File: config.mk
export PLATFORM = ihp-sg13g2
export DESIGN_NAME = dds_sweep_ctrl
export DESIGN_NICKNAME = d
export VERILOG_FILES = /design/src/rtl/dds_sweep_ctrl.sv
export SDC_FILE = /design/constraint.sdc
export NUM_CORES = 1
export LEC_CHECK = 0
export ABC_AREA = 1
export BUFFER_PORTS_ARGS = -buffer_cell sg13g2_buf_4
export CAP_MARGIN = 40
export CORE_ASPECT_RATIO = 0.6
export CORE_UTILIZATION = 59
export CTS_CLUSTER_DIAMETER = 200
export CTS_CLUSTER_SIZE = 8
export DETAILED_ROUTE_END_ITERATION = 6
export GPL_TIMING_DRIVEN = 0
export PLACE_DENSITY = 0.87
export SLEW_MARGIN = 20
export SYNTH_ARGS = -nofsm -noshare
export SYNTH_HDL_FRONTEND = slang
export SYNTH_SLANG_ARGS = --single-unit
File: constraint.sdc
create_clock -name clk -period 5.4 [get_ports clk]
set_input_delay 1.08 -clock clk [delete_from_list [all_inputs] [get_ports clk]]
set_output_delay 1.08 -clock clk [all_outputs]
set_load 0.005 [all_outputs]
File: src/rtl/dds_sweep_ctrl.sv
// dds_sweep_ctrl: frequency-sweep scheduler for the DDS core.
// Steps the phase increment P from f_start to f_stop in f_step increments,
// holds each value for `dwell` clocks, repeats for n_sweeps sweeps (0 means
// run until abort), then flushes the DDS pipeline and pulses done.
//
//   state | meaning
//   ------+---------------------------------------------------------------
//   IDLE  | outputs parked at zero, waiting for a start with a legal config
//   RUN   | P stepping, accumulator enabled, samples marked valid
//   FLUSH | P held, accumulator still enabled, valid low while the DDS
//         | pipeline drains for PIPE clocks
module dds_sweep_ctrl #(
    parameter int M    = 27,
    parameter int DW   = 16,
    parameter int NW   = 8,
    parameter int PIPE = 4
) (
    input  logic          clk,
    input  logic          rst_ac,
    input  logic          start,
    input  logic          abort,
    input  logic [M-1:0]  f_start,
    input  logic [M-1:0]  f_stop,
    input  logic [M-1:0]  f_step,
    input  logic [DW-1:0] dwell,
    input  logic [NW-1:0] n_sweeps,
    output logic [M-1:0]  P,
    output logic          ena_ac,
    output logic          val_in,
    output logic          busy,
    output logic          done,
    output logic          err,
    output logic [NW-1:0] sweep_cnt
);

    // Flush counter is sized for PIPE-1 down to 0; keep at least one bit.
    localparam int FW = (PIPE > 1) ? $clog2(PIPE) : 1;
    localparam logic [FW-1:0] FLUSH_LOAD = FW'(PIPE - 1);

    typedef enum logic [1:0] {
        IDLE  = 2'd0,
        RUN   = 2'd1,
        FLUSH = 2'd2
    } state_t;

    state_t        state;

    // Configuration captured on a legal start; the live inputs may change
    // freely while a run is in progress.
    logic [M-1:0]  f_start_r;
    logic [M-1:0]  f_stop_r;
    logic [M-1:0]  f_step_r;
    logic [DW-1:0] dwell_r;
    logic [NW-1:0] n_sweeps_r;

    logic [DW-1:0] dwell_cnt;
    logic [FW-1:0] flush_cnt;

    logic          cfg_legal;
    logic [M:0]    p_next;
    logic          step_ok;
    logic [NW-1:0] sweep_nxt;
    logic          last_sweep;

    // Start-time config check, done on the live inputs.
    assign cfg_legal = (f_step != '0) && (f_stop >= f_start) && (dwell != '0);

    // Next step is formed one bit wider so an overflow past 2^M compares as
    // "beyond f_stop" instead of wrapping to a small increment.
    assign p_next  = {1'b0, P} + {1'b0, f_step_r};
    assign step_ok = (p_next <= {1'b0, f_stop_r});

    // Sweep bookkeeping; wraps naturally in continuous mode.
    assign sweep_nxt  = sweep_cnt + NW'(1);
    assign last_sweep = (n_sweeps_r != '0) && (sweep_nxt == n_sweeps_r);

    // Sequencer: state, config latch, timers and all registered outputs.
    always_ff @(posedge clk or posedge rst_ac) begin
        if (rst_ac) begin
            state      <= IDLE;
            f_start_r  <= '0;
            f_stop_r   <= '0;
            f_step_r   <= '0;
            dwell_r    <= '0;
            n_sweeps_r <= '0;
            dwell_cnt  <= '0;
            flush_cnt  <= '0;
            P          <= '0;
            ena_ac     <= 1'b0;
            val_in     <= 1'b0;
            busy       <= 1'b0;
            done       <= 1'b0;
            err        <= 1'b0;
            sweep_cnt  <= '0;
        end else begin
            done <= 1'b0;
            err  <= 1'b0;
            case (state)
                IDLE: begin
                    if (start) begin
                        if (cfg_legal) begin
                            f_start_r  <= f_start;
                            f_stop_r   <= f_stop;
                            f_step_r   <= f_step;
                            dwell_r    <= dwell;
                            n_sweeps_r <= n_sweeps;
                            P          <= f_start;
                            ena_ac     <= 1'b1;
                            val_in     <= 1'b1;
                            busy       <= 1'b1;
                            sweep_cnt  <= '0;
                            dwell_cnt  <= dwell - DW'(1);
                            state      <= RUN;
                        end else begin
                            err <= 1'b1;
                        end
                    end
                end

                RUN: begin
                    if (abort) begin
                        // Abort wins over any step or sweep end this cycle.
                        val_in    <= 1'b0;
                        flush_cnt <= FLUSH_LOAD;
                        state     <= FLUSH;
                    end else if (dwell_cnt != '0) begin
                        dwell_cnt <= dwell_cnt - DW'(1);
                    end else if (step_ok) begin
                        P         <= p_next[M-1:0];
                        dwell_cnt <= dwell_r - DW'(1);
                    end else begin
                        sweep_cnt <= sweep_nxt;
                        if (last_sweep) begin
                            val_in    <= 1'b0;
                            flush_cnt <= FLUSH_LOAD;
                            state     <= FLUSH;
                        end else begin
                            // Accumulator keeps running so phase stays continuous.
                            P         <= f_start_r;
                            dwell_cnt <= dwell_r - DW'(1);
                        end
                    end
                end

                FLUSH: begin
                    if (flush_cnt == '0) begin
                        ena_ac <= 1'b0;
                        P      <= '0;
                        busy   <= 1'b0;
                        done   <= 1'b1;
                        state  <= IDLE;
                    end else begin
                        flush_cnt <= flush_cnt - FW'(1);
                    end
                end

                default: begin
                    state <= IDLE;
                end
            endcase
        end
    end

endmodule

File: ihp-sg13g2_excerpts/config.mk
# Some lines of ihp-sg13g2/config.mk
# A value set with ?= is a default, which the design's own settings replace.
export DONT_USE_CELLS += \
sg13g2_lgcp_1 \
sg13g2_sighold \
sg13g2_slgcp_1 \
sg13g2_dfrbp_2
export MIN_ROUTING_LAYER    ?= Metal2
export MAX_ROUTING_LAYER    ?= Metal5
File: ihp-sg13g2_excerpts/tech.lef
# Some lines of ihp-sg13g2/lef/sg13g2_tech.lef
LAYER Metal1
  TYPE ROUTING ;
  DIRECTION HORIZONTAL ;
  PITCH 0.42 ;
  WIDTH 0.16 ;
END Metal1
LAYER Metal2
  TYPE ROUTING ;
  DIRECTION VERTICAL ;
  PITCH 0.48 ;
  WIDTH 0.20 ;
END Metal2
LAYER Metal3
  TYPE ROUTING ;
  DIRECTION HORIZONTAL ;
  PITCH 0.42 ;
  WIDTH 0.20 ;
END Metal3
LAYER Metal4
  TYPE ROUTING ;
  DIRECTION VERTICAL ;
  PITCH 0.48 ;
  WIDTH 0.20 ;
END Metal4
LAYER Metal5
  TYPE ROUTING ;
  DIRECTION HORIZONTAL ;
  PITCH 0.42 ;
  WIDTH 0.20 ;
END Metal5
# Some lines of ihp-sg13g2/lef/sg13g2_stdcell.lef
SITE CoreSite
  CLASS CORE ;
  SIZE 0.48 BY 3.78 ;
END CoreSite
File: ihp-sg13g2_excerpts/setRC.tcl
# Some lines of ihp-sg13g2/setRC.tcl
# kohm/um and pF/um, for estimates until the routed wires are extracted.
set_layer_rc -layer Metal2 -resistance 2.53519E-03 -capacitance 1.69121E-04
set_layer_rc -layer Metal3 -resistance 1.54329E-03 -capacitance 1.82832E-04
set_layer_rc -layer Metal4 -resistance 6.31424E-04 -capacitance 1.66454E-04
set_layer_rc -layer Metal5 -resistance 6.84051E-04 -capacitance 8.57431E-05
set_wire_rc -signal -resistance 2.07259E-03 -capacitance 1.73072E-04
set_wire_rc -clock -resistance 2.48603E-03 -capacitance 1.44812E-04
File: ihp-sg13g2_excerpts/cells.lib
/* An excerpt, not the whole library; the values are those that the flow read. It holds, for a
   selection of cell families, the type with the most instances after synthesis (run 1). Some cells
   of the worst setup path after layout (run 1) are included. Delay tables are given for some arcs
   of that path. The other tables are samples, cut to their first index points. Everything else is
   left out. */
/* ihp-sg13g2/lib/sg13g2_stdcell_typ_1p20V_25C.lib */
library (sg13g2_stdcell_typ_1p20V_25C) {
  delay_model : table_lookup;
  capacitive_load_unit (1,pf);
  leakage_power_unit : "1pW";
  time_unit : "1ns";
  voltage_unit : "1V";
  nom_temperature : 25;
  nom_voltage : 1.2;
  operating_conditions (sg13g2_stdcell_typ_1p20V_25C) {
    process : 1;
    temperature : 25;
    voltage : 1.2;
  }
  power_lut_template (POWER_7x7ds1) {
    variable_1 : input_transition_time;
    variable_2 : total_output_net_capacitance;
  }
  lu_table_template (TIMING_DELAY_7x7ds1) {
    variable_1 : input_net_transition;
    variable_2 : total_output_net_capacitance;
  }
  power_lut_template (passive_POWER_7x1ds1) {
    variable_1 : input_transition_time;
  }
  cell (sg13g2_a21oi_1) {
    area : 9.072;
    cell_leakage_power : 114.477;
    pin (Y) {
      direction : "output";
      function : "!((A1*A2)+B1)";
    }
    pin (A1) {
      direction : "input";
      capacitance : 0.00301392;
      rise_capacitance : 0.00298592;
      fall_capacitance : 0.00304192;
    }
    pin (A2) {
      direction : "input";
      capacitance : 0.00304949;
      rise_capacitance : 0.00309582;
      fall_capacitance : 0.00300316;
    }
    pin (B1) {
      direction : "input";
      capacitance : 0.00287829;
      rise_capacitance : 0.0029488;
      fall_capacitance : 0.00280779;
    }
  }
  cell (sg13g2_buf_8) {
    area : 23.5872;
    pin (X) {
      direction : "output";
      function : "A";
      timing () {
        related_pin : "A";
        timing_sense : positive_unate;
        timing_type : combinational;
        cell_fall (TIMING_DELAY_7x7ds1) {
          index_1 ("0.0186, 0.0966, 0.174, 0.3294, 0.6408, 1.263, 2.5074");
          index_2 ("0.001, 0.1872, 0.312, 0.5184, 0.864, 1.44, 2.4");
          values ( \
            "0.0630408, 0.128584, 0.164302, 0.222447, 0.319423, 0.480942, 0.749679", \
            "0.100198, 0.166951, 0.202729, 0.260967, 0.357986, 0.519298, 0.787991", \
            "0.124937, 0.193854, 0.229647, 0.287936, 0.384826, 0.546217, 0.814808", \
            "0.160674, 0.234479, 0.270332, 0.328381, 0.425315, 0.58644, 0.855168", \
            "0.209615, 0.292884, 0.329405, 0.386781, 0.483137, 0.643491, 0.912004", \
            "0.270826, 0.368124, 0.405768, 0.465241, 0.5607, 0.720198, 0.98756", \
            "0.347584, 0.465706, 0.509064, 0.569767, 0.666411, 0.82741, 1.09411" \
          );
        }
      }
    }
    pin (A) {
      direction : "input";
      capacitance : 0.00856578;
      rise_capacitance : 0.00870885;
      fall_capacitance : 0.00842272;
    }
  }
  cell (sg13g2_dfrbpq_1) {
    area : 48.9888;
    cell_leakage_power : 510.516;
    pin (Q) {
      direction : "output";
      function : "IQ";
      timing () {
        related_pin : "CLK";
        timing_sense : non_unate;
        timing_type : rising_edge;
        cell_rise (TIMING_DELAY_7x7ds1) {
          index_1 ("0.0186, 0.0966, 0.174, 0.3294, 0.6408, 1.263, 2.5074");
          index_2 ("0.001, 0.0234, 0.039, 0.0648, 0.108, 0.18, 0.3");
          values ( \
            "0.156312, 0.221556, 0.264872, 0.336742, 0.456284, 0.655461, 0.98727", \
            "0.193883, 0.259702, 0.303134, 0.374646, 0.494267, 0.693571, 1.02603", \
            "0.219552, 0.28525, 0.328671, 0.400172, 0.519756, 0.718981, 1.05283", \
            "0.258003, 0.323679, 0.367198, 0.438686, 0.558207, 0.75734, 1.0894", \
            "0.313349, 0.378983, 0.422406, 0.494019, 0.613563, 0.812697, 1.14462", \
            "0.389671, 0.455303, 0.498808, 0.570266, 0.689911, 0.889149, 1.22102", \
            "0.492522, 0.55849, 0.601935, 0.673454, 0.793027, 0.992345, 1.32417" \
          );
        }
      }
    }
    pin (CLK) {
      direction : "input";
      capacitance : 0.00276968;
      rise_capacitance : 0.00296935;
      fall_capacitance : 0.00253673;
      internal_power () {
        rise_power (passive_POWER_7x1ds1) {
          index_1 ("0.0186, 0.0966, 0.174");
          values ( \
            "0.0110468, 0.0106605, 0.0106869" \
          );
        }
      }
    }
    pin (D) {
      direction : "input";
      capacitance : 0.00141962;
      rise_capacitance : 0.00140953;
      fall_capacitance : 0.00142972;
    }
    pin (RESET_B) {
      direction : "input";
      capacitance : 0.00508666;
      rise_capacitance : 0.00509659;
      fall_capacitance : 0.00507838;
    }
    ff (IQ,IQN) {
      clear : "RESET_B'";
      clocked_on : "CLK";
      next_state : "D";
    }
  }
  cell (sg13g2_inv_1) {
    area : 5.4432;
    cell_leakage_power : 63.0032;
    pin (Y) {
      direction : "output";
      function : "!(A)";
    }
    pin (A) {
      direction : "input";
      capacitance : 0.00286745;
      rise_capacitance : 0.0029192;
      fall_capacitance : 0.00281571;
    }
  }
  cell (sg13g2_nand2_1) {
    area : 7.2576;
    cell_leakage_power : 81.2456;
    pin (Y) {
      direction : "output";
      function : "!(A*B)";
      internal_power () {
        related_pin : "B";
        rise_power (POWER_7x7ds1) {
          index_1 ("0.0186, 0.0966, 0.174");
          index_2 ("0.001, 0.0234, 0.039");
          values ( \
            "0.00191815, 0.00206323, 0.00203896", \
            "0.00176814, 0.00192937, 0.00193448", \
            "0.00188254, 0.00186873, 0.00190522" \
          );
        }
      }
    }
    pin (A) {
      direction : "input";
      capacitance : 0.00288593;
      rise_capacitance : 0.00292764;
      fall_capacitance : 0.00284422;
    }
    pin (B) {
      direction : "input";
      capacitance : 0.00297812;
      rise_capacitance : 0.00309603;
      fall_capacitance : 0.0028602;
    }
  }
  cell (sg13g2_nand2_2) {
    area : 10.8864;
    pin (Y) {
      direction : "output";
      function : "!(A*B)";
      timing () {
        related_pin : "A";
        timing_sense : negative_unate;
        timing_type : combinational;
        cell_fall (TIMING_DELAY_7x7ds1) {
          index_1 ("0.0186, 0.0966, 0.174, 0.3294, 0.6408, 1.263, 2.5074");
          index_2 ("0.001, 0.0468, 0.078, 0.1296, 0.216, 0.36, 0.6");
          values ( \
            "0.027759, 0.128487, 0.194985, 0.3049, 0.488909, 0.795165, 1.30555", \
            "0.0486642, 0.169885, 0.237191, 0.347275, 0.531201, 0.837848, 1.34838", \
            "0.0604594, 0.205843, 0.277278, 0.388975, 0.572965, 0.879277, 1.39052", \
            "0.0763355, 0.262417, 0.345925, 0.467489, 0.655471, 0.962134, 1.4726", \
            "0.099341, 0.346731, 0.452737, 0.598365, 0.809961, 1.12933, 1.64114", \
            "0.131764, 0.467953, 0.607116, 0.796369, 1.05556, 1.42464, 1.97195", \
            "0.178595, 0.631576, 0.82412, 1.07624, 1.41814, 1.88283, 2.53313" \
          );
        }
      }
    }
    pin (A) {
      direction : "input";
      capacitance : 0.00559162;
      rise_capacitance : 0.00568422;
      fall_capacitance : 0.00549903;
    }
    pin (B) {
      direction : "input";
      capacitance : 0.00571313;
      rise_capacitance : 0.00595231;
      fall_capacitance : 0.00547395;
    }
  }
  cell (sg13g2_nor2_1) {
    area : 7.2576;
    cell_leakage_power : 82.9235;
    pin (Y) {
      direction : "output";
      function : "!(A+B)";
    }
    pin (A) {
      direction : "input";
      capacitance : 0.00304068;
      rise_capacitance : 0.00301218;
      fall_capacitance : 0.00306918;
    }
    pin (B) {
      direction : "input";
      capacitance : 0.00291906;
      rise_capacitance : 0.00299277;
      fall_capacitance : 0.00284534;
    }
  }
}
# Word-level counts from Yosys, hierarchy flattened
# Cells that the tools add are included.
[op_classes]
addsub = 6
magnitude_cmp = 2
eq_ne = 15
n_mux = 49
n_reduce_logical = 21
[ops]
columns = ["op", "n"]
rows = [
  ["$mux 27", 7],
  ["$mux 16", 6],
  ["$pmux 27 s3", 1],
  ["$sub 16x1->16 const B", 3],
  ["$mux 8", 5],
  ["$pmux 16 s2", 1],
  ["$reduce_bool 16->1", 2],
  ["$add 27x27->28", 1],
  ["$le 28x27->1", 1],
  ["$ge 27x27->1", 1],
  ["$reduce_bool 27->1", 1],
  ["$mux 2", 12],
  ["$reduce_and 6->1", 3],
  ["$pmux 8 s2", 1],
  ["$ne 2x2->1 const B", 7],
  ["$mux 1", 12],
  ["$ne 3x3->1 const B", 4],
  ["$reduce_and 5->1", 2],
  ["$add 8x1->8 const B", 1],
  ["$eq 8x8->1", 1],
  ["$reduce_bool 8->1", 1],
  ["$reduce_and 7->1", 1],
  ["$pmux 2 s3", 1],
  ["$reduce_bool 2->1", 3],
  ["11 further kinds", 15],
]
[word_totals]
reg_bits = 164
inputBits = 109
out_inout_bits = 40
elab_cells = 107

# Depth between registers and ports, before layout
# Gate-level depths: netlist (run 1).
[depth]
word_depth = 8
depth_mapped = 42
ltp_nobuf = 39

# Least setup slack after synthesis (run 1)
# Ideal clock, no wire load.
[synth_timing]
kind = "input to register"
startpoint = "in f_start[1]"
endpoint = "reg f_step_r[5]"
setup_ns = 0.130
arrival_time_ns = 2.757
required_ns = 5.270
slack_ns = 2.514
path_stages = 21
path_buffers = 3
path_cell_list = "inv_1 a22oi_1 a22oi_1 o21ai_1 nand3_1 a22oi_1 o21ai_1 nand3_1 a22oi_1 nand2b_1 nand4_1 nand3b_1 nand4_1 nand2_1 nand3_1 nor2_1 buf_1 buf_1 buf_1 nand2_1 o21ai_1"
[synth_between]
elab_chain_cells = 4
[synth_lines]
columns = ["item", "line", "text"]
rows = [
  ["from (decl)", "22", "input logic [M-1:0] f_start,"],
  ["$ge 27x27->1", "66", "assign cfg_legal = (f_step != '0) && (f_stop >= f_start) && (dwell != '0);"],
  ["$logic_and 1x1->1 (2 in a row)", "66", ""],
  ["$reduce_and 3->1 (no source line)", "n/a", ""],
  ["to (signal assigned)", "104", "f_step_r <= f_step;"],
  ["to (decl)", "52", "logic [M-1:0] f_step_r;"],
]
# Every way passes these cells.
# A chain may end at the register's enable or synchronous reset.

# Worst setup path after layout (run 1)
[layout_timing]
startpoint = "reg P[1]"
endpoint = "reg P[11]"
[layout_between]
elab_chain_cells = 6
elab_cells_between_ends = 8
cone_classes = "add/sub: 1; order compare: 1; eq/ne: 1; mux: 4; reduce/logical: 1"
[layout_lines]
columns = ["item", "line", "text"]
rows = [
  ["from (decl)", "27", "output logic [M-1:0] P,"],
  ["from (signal assigned)", "107", "P <= f_start;"],
  ["from (signal assigned)", "129", "P <= p_next[M-1:0];"],
  ["from (signal assigned)", "139", "P <= f_start_r;"],
  ["$add 27x27->28 (*)", "70", "assign p_next = {1'b0, P} + {1'b0, f_step_r};"],
  ["$le 28x27->1", "71", "assign step_ok = (p_next <= {1'b0, f_stop_r});"],
  ["$mux 27", "128", "end else if (step_ok) begin"],
  ["$mux 27", "126", "end else if (dwell_cnt != '0) begin"],
  ["$mux 27", "121", "if (abort) begin"],
  ["$pmux 27 s3", "98", "case (state)"],
]
# Every way passes the cells marked *; elsewhere a longest branch is shown, timed or not. The select of a mux whose other input is x is not followed.

# The excerpt's cells in the synthesized netlist (run 1)
[synth_cell_usage]
columns = ["cell", "n", "total_area_um2"]
rows = [
  ["nand2_1", 278, 2017.6],
  ["inv_1", 168, 914.5],
  ["dfrbpq_1", 164, 8034.2],
  ["nor2_1", 142, 1030.6],
  ["a21oi_1", 89, 807.4],
  ["nand2_2", 59, 642.3],
  ["buf_8", 12, 283.0],
  ["types not in the excerpt (28)", 461, 4954.0],
  ["all cells", 1373, 18683.6],
]

# Worst setup path after layout (run 1), arc by arc
# With extracted wires. A load is pins plus wire; the timer also models wire resistance, so a delay can differ from the table's value at that load.
[layout_launch]
kind = "register to register"
launch_clk_at_ns = 0.3682
[layout_path_arcs]
columns = ["cell", "pins", "edge_in_out", "wire_delay_in_ns", "in_slew_ns", "fanout", "load_cap_pF", "cell_delay_ns", "t_out_ns"]
rows = [
  ["dfrbpq_1", "CLK -> Q", "rise -> rise", 0.0000, 0.0285, 4, 0.0268, 0.2354, 0.6036],
  ["xor2_1", "B -> X", "rise -> rise", 0.0007, 0.1145, 2, 0.0124, 0.1778, 0.7821],
  ["nand2_2", "A -> Y", "rise -> fall", 0.0002, 0.1276, 3, 0.0172, 0.0995, 0.8817],
  ["nand2_2", "A -> Y", "fall -> rise", 0.0003, 0.0774, 2, 0.0093, 0.0497, 0.9317],
  ["nand3_1", "A -> Y", "rise -> fall", 0.0001, 0.0389, 1, 0.0068, 0.0869, 1.0188],
  ["nand2_2", "A -> Y", "fall -> rise", 0.0001, 0.0809, 2, 0.0153, 0.0618, 1.0807],
  ["nand2_2", "A -> Y", "rise -> fall", 0.0002, 0.0502, 1, 0.0064, 0.0490, 1.1298],
  ["nand2_2", "A -> Y", "fall -> rise", 0.0000, 0.0364, 3, 0.0174, 0.0502, 1.1801],
  ["nand2_2", "A -> Y", "rise -> fall", 0.0002, 0.0528, 2, 0.0186, 0.0788, 1.2590],
  ["nand2_2", "A -> Y", "fall -> rise", 0.0005, 0.0696, 2, 0.0161, 0.0594, 1.3189],
  ["nand2_2", "A -> Y", "rise -> fall", 0.0003, 0.0626, 1, 0.0067, 0.0535, 1.3727],
  ["nand2_2", "A -> Y", "fall -> rise", 0.0000, 0.0391, 2, 0.0146, 0.0469, 1.4196],
  ["(+22 left out)", "n/a", "n/a", "n/a", "n/a", "n/a", "n/a", "n/a", "n/a"],
  ["buf_1", "A -> X", "rise -> rise", 0.0002, 0.0238, 8, 0.0426, 0.1706, 2.9918],
  ["nand2_2", "A -> Y", "rise -> fall", 0.0010, 0.1784, 3, 0.0225, 0.1294, 3.1222],
  ["nand3_1", "A -> Y", "fall -> rise", 0.0004, 0.1022, 1, 0.0035, 0.0594, 3.1820],
  ["nand2_1", "A -> Y", "rise -> fall", 0.0000, 0.0593, 1, 0.0089, 0.0787, 3.2608],
  ["buf_8", "A -> X", "fall -> fall", 0.0000, 0.0664, 3, 0.0323, 0.0968, 3.3577],
  ["buf_1", "A -> X", "fall -> fall", 0.0002, 0.0284, 8, 0.0783, 0.2331, 3.5911],
  ["inv_8", "A -> Y", "fall -> rise", 0.0024, 0.2451, 2, 0.0182, 0.0533, 3.6467],
  ["buf_1", "A -> X", "rise -> rise", 0.0003, 0.0483, 8, 0.0570, 0.2212, 3.8682],
  ["buf_8", "A -> X", "rise -> rise", 0.0003, 0.2364, 3, 0.0258, 0.1428, 4.0114],
  ["buf_1", "A -> X", "rise -> rise", 0.0004, 0.0358, 8, 0.0496, 0.1955, 4.2073],
  ["nand2_1", "B -> Y", "rise -> fall", 0.0009, 0.2068, 1, 0.0061, 0.1075, 4.3156],
  ["nand2_1", "A -> Y", "fall -> rise", 0.0001, 0.0666, 1, 0.0056, 0.0517, 4.3674],
]
[layout_capture]
arrival_time_ns = 4.3674
required_ns = 5.6424
slack_ns = 1.2749

==> results.toml, run 1 <==
[floorplanning]
start_util_pct = 59.8
tap_cells = 0
core_mm2 = 0.0312
row_count = 36
die-area_mm2 = 0.0458
io_pins = 149
die_y_um = 173
chipWidth_um = 265

[power]
seqPwrFrac_pct = 37.6
p_int_uw = 4470
p_per_area_mw_per_mm2 = 307
pwr-share-clk_pct = 18.5
vdd.ir_drop.worst_mv = 12.9
combPwrFrac_pct = 43.9
p_sw_uw = 2570
leakagePower_uw = 0.697
swShare_pct = 36.5

[synthesis]
synth_cell_types = 35
syn_avg_cell_area_um2 = 13.6
ys_seq_area_share_pct = 43.0
syn-cell-area_mm2 = 0.0187
syn_inst = 1373
synth_warnings = 1
syn-num-nets = 1482
ys_seq_elements = 164

[global_route]
grt_overflow = 0
grt_util_all_layers_pct = 13.9
grt_max_degree = 17
grt_pass1_wl_um = 73900
grt_pass1_vias = 10530
antenna_found_initial = 0

[clocking]
clkTransAtPathRegs_ns = 0.03
post-cts-setup-buffer-count = 0
clock_path_buffers = 3
root_buffer = "buf_8"
cts_resized = 0
cts.sinks = 164
htreeDepth = 5
ctsHoldBuffers = 0
cts_tree = "done"
cts_buffers = 49
clk_latency_ns = 0.37

[timing]
hold_slack_ns = 0.291
relSlewSlack_pct = 83.2
drv_fanout = 1
fin_skew_ns = 0.00722
tightestPinTransition_ns = 0.422
setup_violations = 0
finalCritPeriodShare_pct = 76.4
setup_tns_ns = 0
drv_slew = 0
rsz0062_at_grt = "false"
hold_viol_final = 0
max_freq_mhz = 242
fin_crit_ns = 4.13

[setup_path]
critPathLaunchType = "flip-flop"
slowest_delay_ns = 0.24
rr_worst_depth = 45
r2r_slack_ns = 1.27
path_common_cell = "nand2_2"
worst_ep_required_time_ns = 5.64
worst_path_max_delay_cell = "dfrbpq_1"
r2r_end = "P[11]"
path_class = "flip-flop to flip-flop"
critPathCaptureType = "flip-flop"
arrival_ns = 4.37
crit_fanout = 8
worstReg2RegStart = "P[1]"

[final_layout]
final_common_cell = "nand2_1"
drive_gt1_share_pct = 17.5
layout_common_cells = "nand2_1, inv_1, dfrbpq_1"
final_area_mm2 = 0.0230
n_antenna_cell = 0
syn_to_final_growth_pct = 22.9
nets = 1764

[placement]
place_hpwl_um = 39600
io_buffers = 148
placed_cell_area_mm2 = 0.0214
globalplace.congestion = 0.510

[routing]
drc_errors = 0
top_layer_used = "Metal5"
metal3_length_um = 23400
wl_metal4_um = 4160
drtAntennaViolNets = 0
first_iter_violations = 883
wl_per_cell_um = 29.7
wirelength_um = 49200
vias_per_cell = 6.34
firstDrtPassIters = 5
wl_metal2_um = 21400
vias = 10501

[status]
violations = "max-fanout violations"
status = "complete, but fails checks"

[hold_path]
hp-class = "flip-flop to flip-flop"
min_to = "val_in"
min_delay_path_depth = 2
min_from = "val_in"

[run]
maxCapViolCount = 0
==> cell type report <==
cell class	count	area, um^2
inverter	172	954
timing repair buffer	231	2750
sequential	164	8030
buffer	55	648
clock buffer	49	1500
fill	1382	8260
multi-input combinational	982	9050
clock inverter	4	21.8
==> cells by family after synthesis <==
logic type	count (synthesis)	synth area share [%]
flip-flops	164	43.0
AND/OR/NAND/NOR	695	31.0
XOR/XNOR	54	4.20
buffers and inverters	227	8.58
multiplexers	29	2.82
AO/OA/AOI/OAI	204	10.4
==> synthesized netlist by cell type (all sizes together) <==
cell type / count / share of area (%)
nor3: 16 / 0.85
a22oi: 30 / 1.7
nand3: 89 / 4.3
and3: 1 / 0.068
or2: 16 / 0.78
a21oi: 93 / 4.6
dfrbpq: 164 / 43
xor2: 16 / 1.2
a21o: 1 / 0.068
a221oi: 3 / 0.23
inv: 172 / 5.1
nor2: 148 / 5.9
xnor2: 38 / 3.0
o21ai: 77 / 3.7
and2: 5 / 0.24
buf: 55 / 3.5
nand2: 337 / 14
nand3b: 2 / 0.14
nor4: 11 / 0.64
nor2b: 12 / 0.62
nand2b: 20 / 1.0
nand4: 37 / 2.2
or4: 1 / 0.078
mux2: 29 / 2.8
==> critical path: cells and delay by family (launching register included) <==
family	cells	cell delay, ns
compound gates	1	0.07
flops	1	0.24
simple gates	35	2.33
xor+xnor	1	0.18
buf+inv	8	1.19
==> registers in the layout, summed over array words and instances, names as in the netlist <==
signal / flops
flush_cnt: 2
sweep_cnt: 8
dwell_cnt: 16
dwell_r: 16
err: 1
n_sweeps_r: 8
f_start_r: 27
f_step_r: 27
done: 1
f_stop_r: 27
P: 27
busy: 1
val_in: 1
state: 2
==> worst max-delay path by stage <==
stage,start,depth (start not counted),to
finish,P[1],45,P[11]
global placement,rst_ac,2,f_step_r[18]
floorplan,rst_ac,1,P[0]
CTS,P[1],45,P[11]
global route,P[1],42,P[11]
detailed placement,f_start[1],24,f_step_r[12]
==> power groups by stage <==
stage | clock, uW | sequential (uW) | combinational, uW
floorplan | 0 | 2590 | 2050
global placement | 0 | 2660 | 2700
detailed placement | 0 | 2650 | 2960
CTS | 1300 | 2640 | 2990
global route | 1350 | 2690 | 3340
finish | 1300 | 2650 | 3090
==> metrics by stage <==
stage | setup slack (ns) | power (uW) | utilization (%) | instances
2_1_floorplan | 1.32 | 4640 | - | 1373
5_1_grt | 0.975 | 7380 | 73.5 | 1657
4_1_cts | 1.37 | 6930 | 73.5 | 1657
3_5_place_dp | 1.22 | 5610 | 68.7 | 1604
6_report | 1.27 | 7040 | 73.5 | 1657
3_3_place_gp | 0.143 | 5360 | 66.7 | 1521
==> per-layer routing <==
layer,GRT usage (%),vias up
Metal5,0,-
Metal4,1.50,31
Metal3,24.5,613
Metal2,30.2,4704
Metal1,-,5153
(Power assumes the default switching activity.)
==> inputs of run 2 (changes only) <==
- clock period: 5.4 -> 3.94 ns (I/O delays scaled with it)
==> run 2 against run 1 <==
Effect of this change: the flow still finishes with violations (max-fanout violations); non-clock buffer count grew 7; sequential power grew 37%; hold slack is essentially flat; worst setup slack worse by 1.1 ns; final area grew 0.34%; power up 38%; critical path type is now input pin to flip-flop; largest power group unchanged; highest routed layer unchanged.
==> results.toml, run 2 (synthesis results as in run 1) <==
[final_layout]
syn_to_final_growth_pct = 23.3
final_area_mm2 = 0.0230
drive_gt1_share_pct = 18.0
nets = 1771
multi_input_area_mm2 = 0.00906
post_layout_nonfiller_instances = 1664
filler_cell_count = 1370
n_antenna_cell = 0
ff_latch_area_mm2 = 0.00804
final_common_cell = "nand2_1"
layout_common_cells = "nand2_1, inv_1, dfrbpq_1"

[routing]
first_iter_violations = 800
wirelength_um = 49300
vias_per_cell = 6.38
drc_errors = 0
drtAntennaViolNets = 0
wl_per_cell_um = 29.7
vias = 10622
firstDrtPassIters = 5

[global_route]
grt_util_all_layers_pct = 13.9
grt_max_degree = 17
grt_overflow = 0
grt_pass1_vias = 10530
grt_pass1_wl_um = 73900
antenna_found_initial = 0

[clocking]
htreeDepth = 5
cts.sinks = 164
cts_buffers = 49
clkTransAtPathRegs_ns = 0.03
clk_latency_ns = 0.37
clock_path_buffers = 3
cts_tree = "done"
root_buffer = "buf_8"

[power]
vdd.ir_drop.worst_mv = 17.8
seqPwrFrac_pct = 37.4
pwr-share-clk_pct = 18.4
leakagePower_uw = 0.695
total_power_uw = 9710
swShare_pct = 36.5
p_sw_uw = 3540
combPwrFrac_pct = 44.2
p_per_area_mw_per_mm2 = 421
p_int_uw = 6170

[status]
violations = "max-fanout violations"
status = "complete, but fails checks"

[floorplanning]
start_util_pct = 59.8
core_mm2 = 0.0312
row_count = 36
io_pins = 149
die-area_mm2 = 0.0458
tap_cells = 0
die_y_um = 173
chipWidth_um = 265

[setup_path]
rr_worst_depth = 42
worstReg2RegStart = "P[1]"
critPathCaptureType = "flip-flop"
worst_ep_required_time_ns = 4.15
critPathLaunchType = "input pin"
r2r_slack_ns = 0.25
path_class = "input pin to flip-flop"
crit_fanout = 8
r2r_end = "P[11]"
arrival_ns = 3.97

[timing]
relSlewSlack_pct = 82.4
fin_skew_ns = 0.00809
setup_violations = 0
hold_viol_final = 0
fin_crit_ns = 3.76
tightestPinTransition_ns = 0.440
setup_tns_ns = 0
max_freq_mhz = 266
finalCritPeriodShare_pct = 95.3
drv_slew = 0
drv_fanout = 1

[hold_path]
min_from = "val_in"
min_delay_path_depth = 2
min_to = "val_in"
hp-class = "flip-flop to flip-flop"

[placement]
place_hpwl_um = 39600
io_buffers = 148
globalplace.congestion = 0.510
placed_cells = 1604
placed_cell_area_mm2 = 0.0214

[run]
maxCapViolCount = 0
-- run 2: changes by cell type in the layout (fill, tap and decap cells not counted), sizes merged --
| cell | delta |
|---|---|
| buf | +7 |
-- run 2: what timing repair did --
item,CTS,global route
setup buffers,0,7
endpoints found under the setup margin,8,27
pin swaps,0,4
gates resized for setup,2,8
hold buffers,0,0
gates cloned,0,0
-- run 2: worst max-delay path, cell delays in order --
cell and delay [ns]:
buf_4 0.07, inv_1 0.06, a22oi_1 0.09, a22oi_1 0.15, o21ai_1 0.10, nand3_1 0.05, a22oi_1 0.06, o21ai_1 0.13
nand3_1 0.14, a22oi_1 0.12, nand2b_1 0.12, nand4_1 0.10, nand3b_1 0.11, nand4_1 0.12, nand2_1 0.12, nand3_1 0.14
nor2_1 0.11, buf_1 0.16, buf_1 0.19, buf_1 0.16, buf_1 0.25, buf_1 0.20, buf_1 0.24, nand2_1 0.11
o21ai_1 0.08
-- run 2: power by group through the flow --
| stage | registers, uW | logic (uW) | clock network, uW |
|---|---|---|---|
| 3_3_place_gp | 3640 | 3700 | 0 |
| 5_1_grt | 3690 | 4640 | 1850 |
| 6_report | 3630 | 4290 | 1790 |
| 2_1_floorplan | 3540 | 2820 | 0 |
| 4_1_cts | 3620 | 4110 | 1780 |
| 3_5_place_dp | 3630 | 4050 | 0 |
-- run 2: cell type report --
| type | instances | area share (%) |
|---|---|---|
| inverter | 172 | 4.14 |
| multi-input combinational | 982 | 39.3 |
| clock buffer | 49 | 6.53 |
| clock inverter | 4 | 0.0945 |
| sequential | 164 | 34.9 |
| timing repair buffer | 238 | 12.2 |
| buffer | 55 | 2.81 |
-- run 2: layer usage --
metal	up-vias	track usage (%)	wire length, um
Metal1	5163	-	-
Metal2	4828	30.2	21600
Metal5	-	0	220
Metal3	597	24.5	23500
Metal4	34	1.50	4030
-- run 2: worst max path at each step --
| stage | from | end | slack (ns) | cells after the start |
|---|---|---|---|---|
| 6_report | f_start[1] | f_stop_r[8] | 0.18 | 25 |
| 5_1_grt | P[1] | sweep_cnt[0] | -0.02 | 40 |
| 4_1_cts | P[1] | sweep_cnt[7] | 0.02 | 43 |
| 3_5_place_dp | P[1] | P[14] | -0.03 | 45 |
| 3_3_place_gp | rst_ac | f_step_r[18] | -1.02 | 2 |
| 2_1_floorplan | rst_ac | P[0] | 0.15 | 1 |
-- run 2: stage by stage --
| step | hold WS [ns] | worst slack, ns | utilization (%) |
|---|---|---|---|
| 2_1_floorplan | 0.273 | 0.154 | - |
| 3_3_place_gp | 0.285 | -1.02 | 66.7 |
| 3_5_place_dp | 0.289 | -0.0324 | 68.7 |
| 4_1_cts | 0.296 | 0.0247 | 73.6 |
| 5_1_grt | 0.308 | -0.0193 | 73.8 |
| 6_report | 0.291 | 0.184 | 73.8 |
==> inputs of run 3 (changes only) <==
- ABC_AREA: 1 -> default
- CAP_MARGIN: 40 -> default
- CORE_UTILIZATION: 59 -> 60
==> run 3 against run 2 <==
Effect of this change: the flow still finishes with violations (max-fanout violations); register-to-register slack got worse by 0.07 ns; clock skew increased by 0.0017 ns; worst setup slack about the same; hold slack improved by 0.017 ns; die area increased by 6.2%; synthesized cell count about the same; maximum frequency about the same; count of clock-buffer cells in the layout unchanged; critical path type is now flip-flop to flip-flop.
==> results.toml, run 3 <==
[timing]
fin_skew_ns = 0.00983
finalCritPeriodShare_pct = 95.3
setup_tns_ns = 0
relSlewSlack_pct = 80.8
fin_crit_ns = 3.76
drv_fanout = 1
drv_slew = 0
setup_violations = 0
hold_slack_ns = 0.308
max_freq_mhz = 266
hold_viol_final = 0
tightestPinTransition_ns = 0.482

[synthesis]
synthFlopType = "dfrbpq_1"
synth_top_area_cell = "dfrbpq_1"
ys_top_cells_by_area = "dfrbpq_1, mux2_1, o21ai_1"
syn-cell-area_mm2 = 0.0204
syn-num-nets = 1483
syn_avg_cell_area_um2 = 14.9
synth_cell_types = 32
synth_warnings = 1
syn_inst = 1374
ys_seq_area_share_pct = 39.3
yosysTopAreaCellShare_pct = 39.3
ys_seq_elements = 164
synthTopCellsByCount = "dfrbpq_1, o21ai_1, nand2_1"
synth_most_common_cell = "dfrbpq_1"

[setup_path]
worstReg2RegStart = "f_step_r[0]"
slowest_delay_ns = 0.27
worst_ep_required_time_ns = 4.19
rr_worst_depth = 26
critPathLaunchType = "flip-flop"
worst_path_max_delay_cell = "a221oi_1"
arrival_ns = 4.00
path_class = "flip-flop to flip-flop"
path_delay_family = "buffers and inverters"
critPathCaptureType = "flip-flop"
path_common_cell = "buf_2"
r2r_end = "P[22]"
r2r_slack_ns = 0.18
crit_buf_inv = 11
crit_fanout = 8

[global_route]
antenna_found_initial = 0
grt_util_all_layers_pct = 14.9
grt_pass1_wl_um = 83500
grt_max_degree = 17
grt_pass1_vias = 11472
grt_overflow = 0

[placement]
placed_cells = 1595
globalplace.congestion = 0.535
io_buffers = 147
place_hpwl_um = 43800

[routing]
wirelength_um = 55900
drtAntennaViolNets = 0
vias = 11873
vias_per_cell = 7.14
wl_per_cell_um = 33.6
firstDrtPassIters = 5
drc_errors = 0
first_iter_violations = 1061

[hold_path]
min_from = "dwell_cnt[5]"
hp-class = "flip-flop to flip-flop"
min_to = "dwell_cnt[5]"
min_delay_path_depth = 2

[clocking]
cts.sinks = 164
htreeDepth = 5
clkTransAtPathRegs_ns = 0.03
clk_latency_ns = 0.37
cts_buffers = 49
ctsHoldBuffers = 0
cts_tree = "done"
clock_path_buffers = 3
root_buffer = "buf_8"

[floorplanning]
io_pins = 149
die-area_mm2 = 0.0486
tap_cells = 0
chipWidth_um = 273
die_y_um = 178
start_util_pct = 61.5
core_mm2 = 0.0332
row_count = 37

[run]
maxCapViolCount = 0

[final_layout]
nets = 1770
layout_common_cells = "dfrbpq_1, buf_4, buf_1, o21ai_1, nand2_1"
syn_to_final_growth_pct = 21.4
post_layout_nonfiller_instances = 1663
filler_cell_count = 1402
post-route-util_pct = 74.6
drive_gt1_share_pct = 14.6
n_antenna_cell = 0
final_common_cell = "dfrbpq_1"

[status]
status = "complete, but fails checks"
violations = "max-fanout violations"
==> run 3: changes by cell type after synthesis, sizes merged, moves of 22 or more <==
cell	before	now
a221oi	3	30
nor4	11	34
nand2	337	135
nor2	148	97
inv	172	56
nand3	89	39
mux2	29	118
nor2b	12	34
buf	55	100
o21ai	77	149
==> run 3: worst max path at each step <==
stage | endpoint | depth (start not counted) | start
finish | P[22] | 26 | f_step_r[0]
global route | P[22] | 26 | f_step_r[0]
CTS | P[10] | 25 | f_step_r[0]
detailed placement | P[19] | 24 | f_step_r[0]
global placement | f_step_r[21] | 2 | rst_ac
floorplan | P[0] | 1 | rst_ac
==> run 3: timing repair <==
action                     in CTS  in global routing
pin swaps                       0                  7
resized for setup               5                 10
setup endpoints to repair      21                 47
setup buffers                   0                 15
hold endpoints to repair        0                  0
==> run 3: layout make-up <==
cell class	instances	area (um^2)	share of cell area, %
sequential	164	8030	32.4
timing repair buffer	236	2820	11.4
clock buffer	49	1500	6.07
inverter	56	305	1.23
clock inverter	4	21.8	0.0878
buffer	100	829	3.35
multi-input combinational	1054	11300	45.5
==> run 3: per-layer routing <==
layer   routed length [um]  track usage (%)
Metal5                 241          0.00715
Metal2               24600             33.7
Metal3               26500             25.6
Metal4                4520             1.11
==> run 3: cell families after synthesis <==
logic type | after synthesis | synth area share, %
multiplexers | 118 | 10.5
buffers and inverters | 156 | 5.53
flip-flops | 164 | 39.3
AND/OR/NAND/NOR | 524 | 22.6
XOR/XNOR | 81 | 5.76
AO/OA/AOI/OAI | 331 | 16.3
==> run 3: worst min-delay path, stage by stage, from the launching register on <==
cell and delay (ns):
dfrbpq_1 0.18, nand2_1 0.04, o21ai_1 0.05
==> run 3: stage by stage <==
stage | setup WS [ns] | cell area, um^2
floorplan | 0.154 | 20400
global placement | -1.05 | 22600
detailed placement | -0.133 | 23100
CTS | 0.0586 | 24600
global route | -0.0397 | 24800
finish | 0.184 | 24800
Power of run 3 is not shown: default switching activity piles up to over one toggle a cycle in this logic, so the estimate is an artifact.
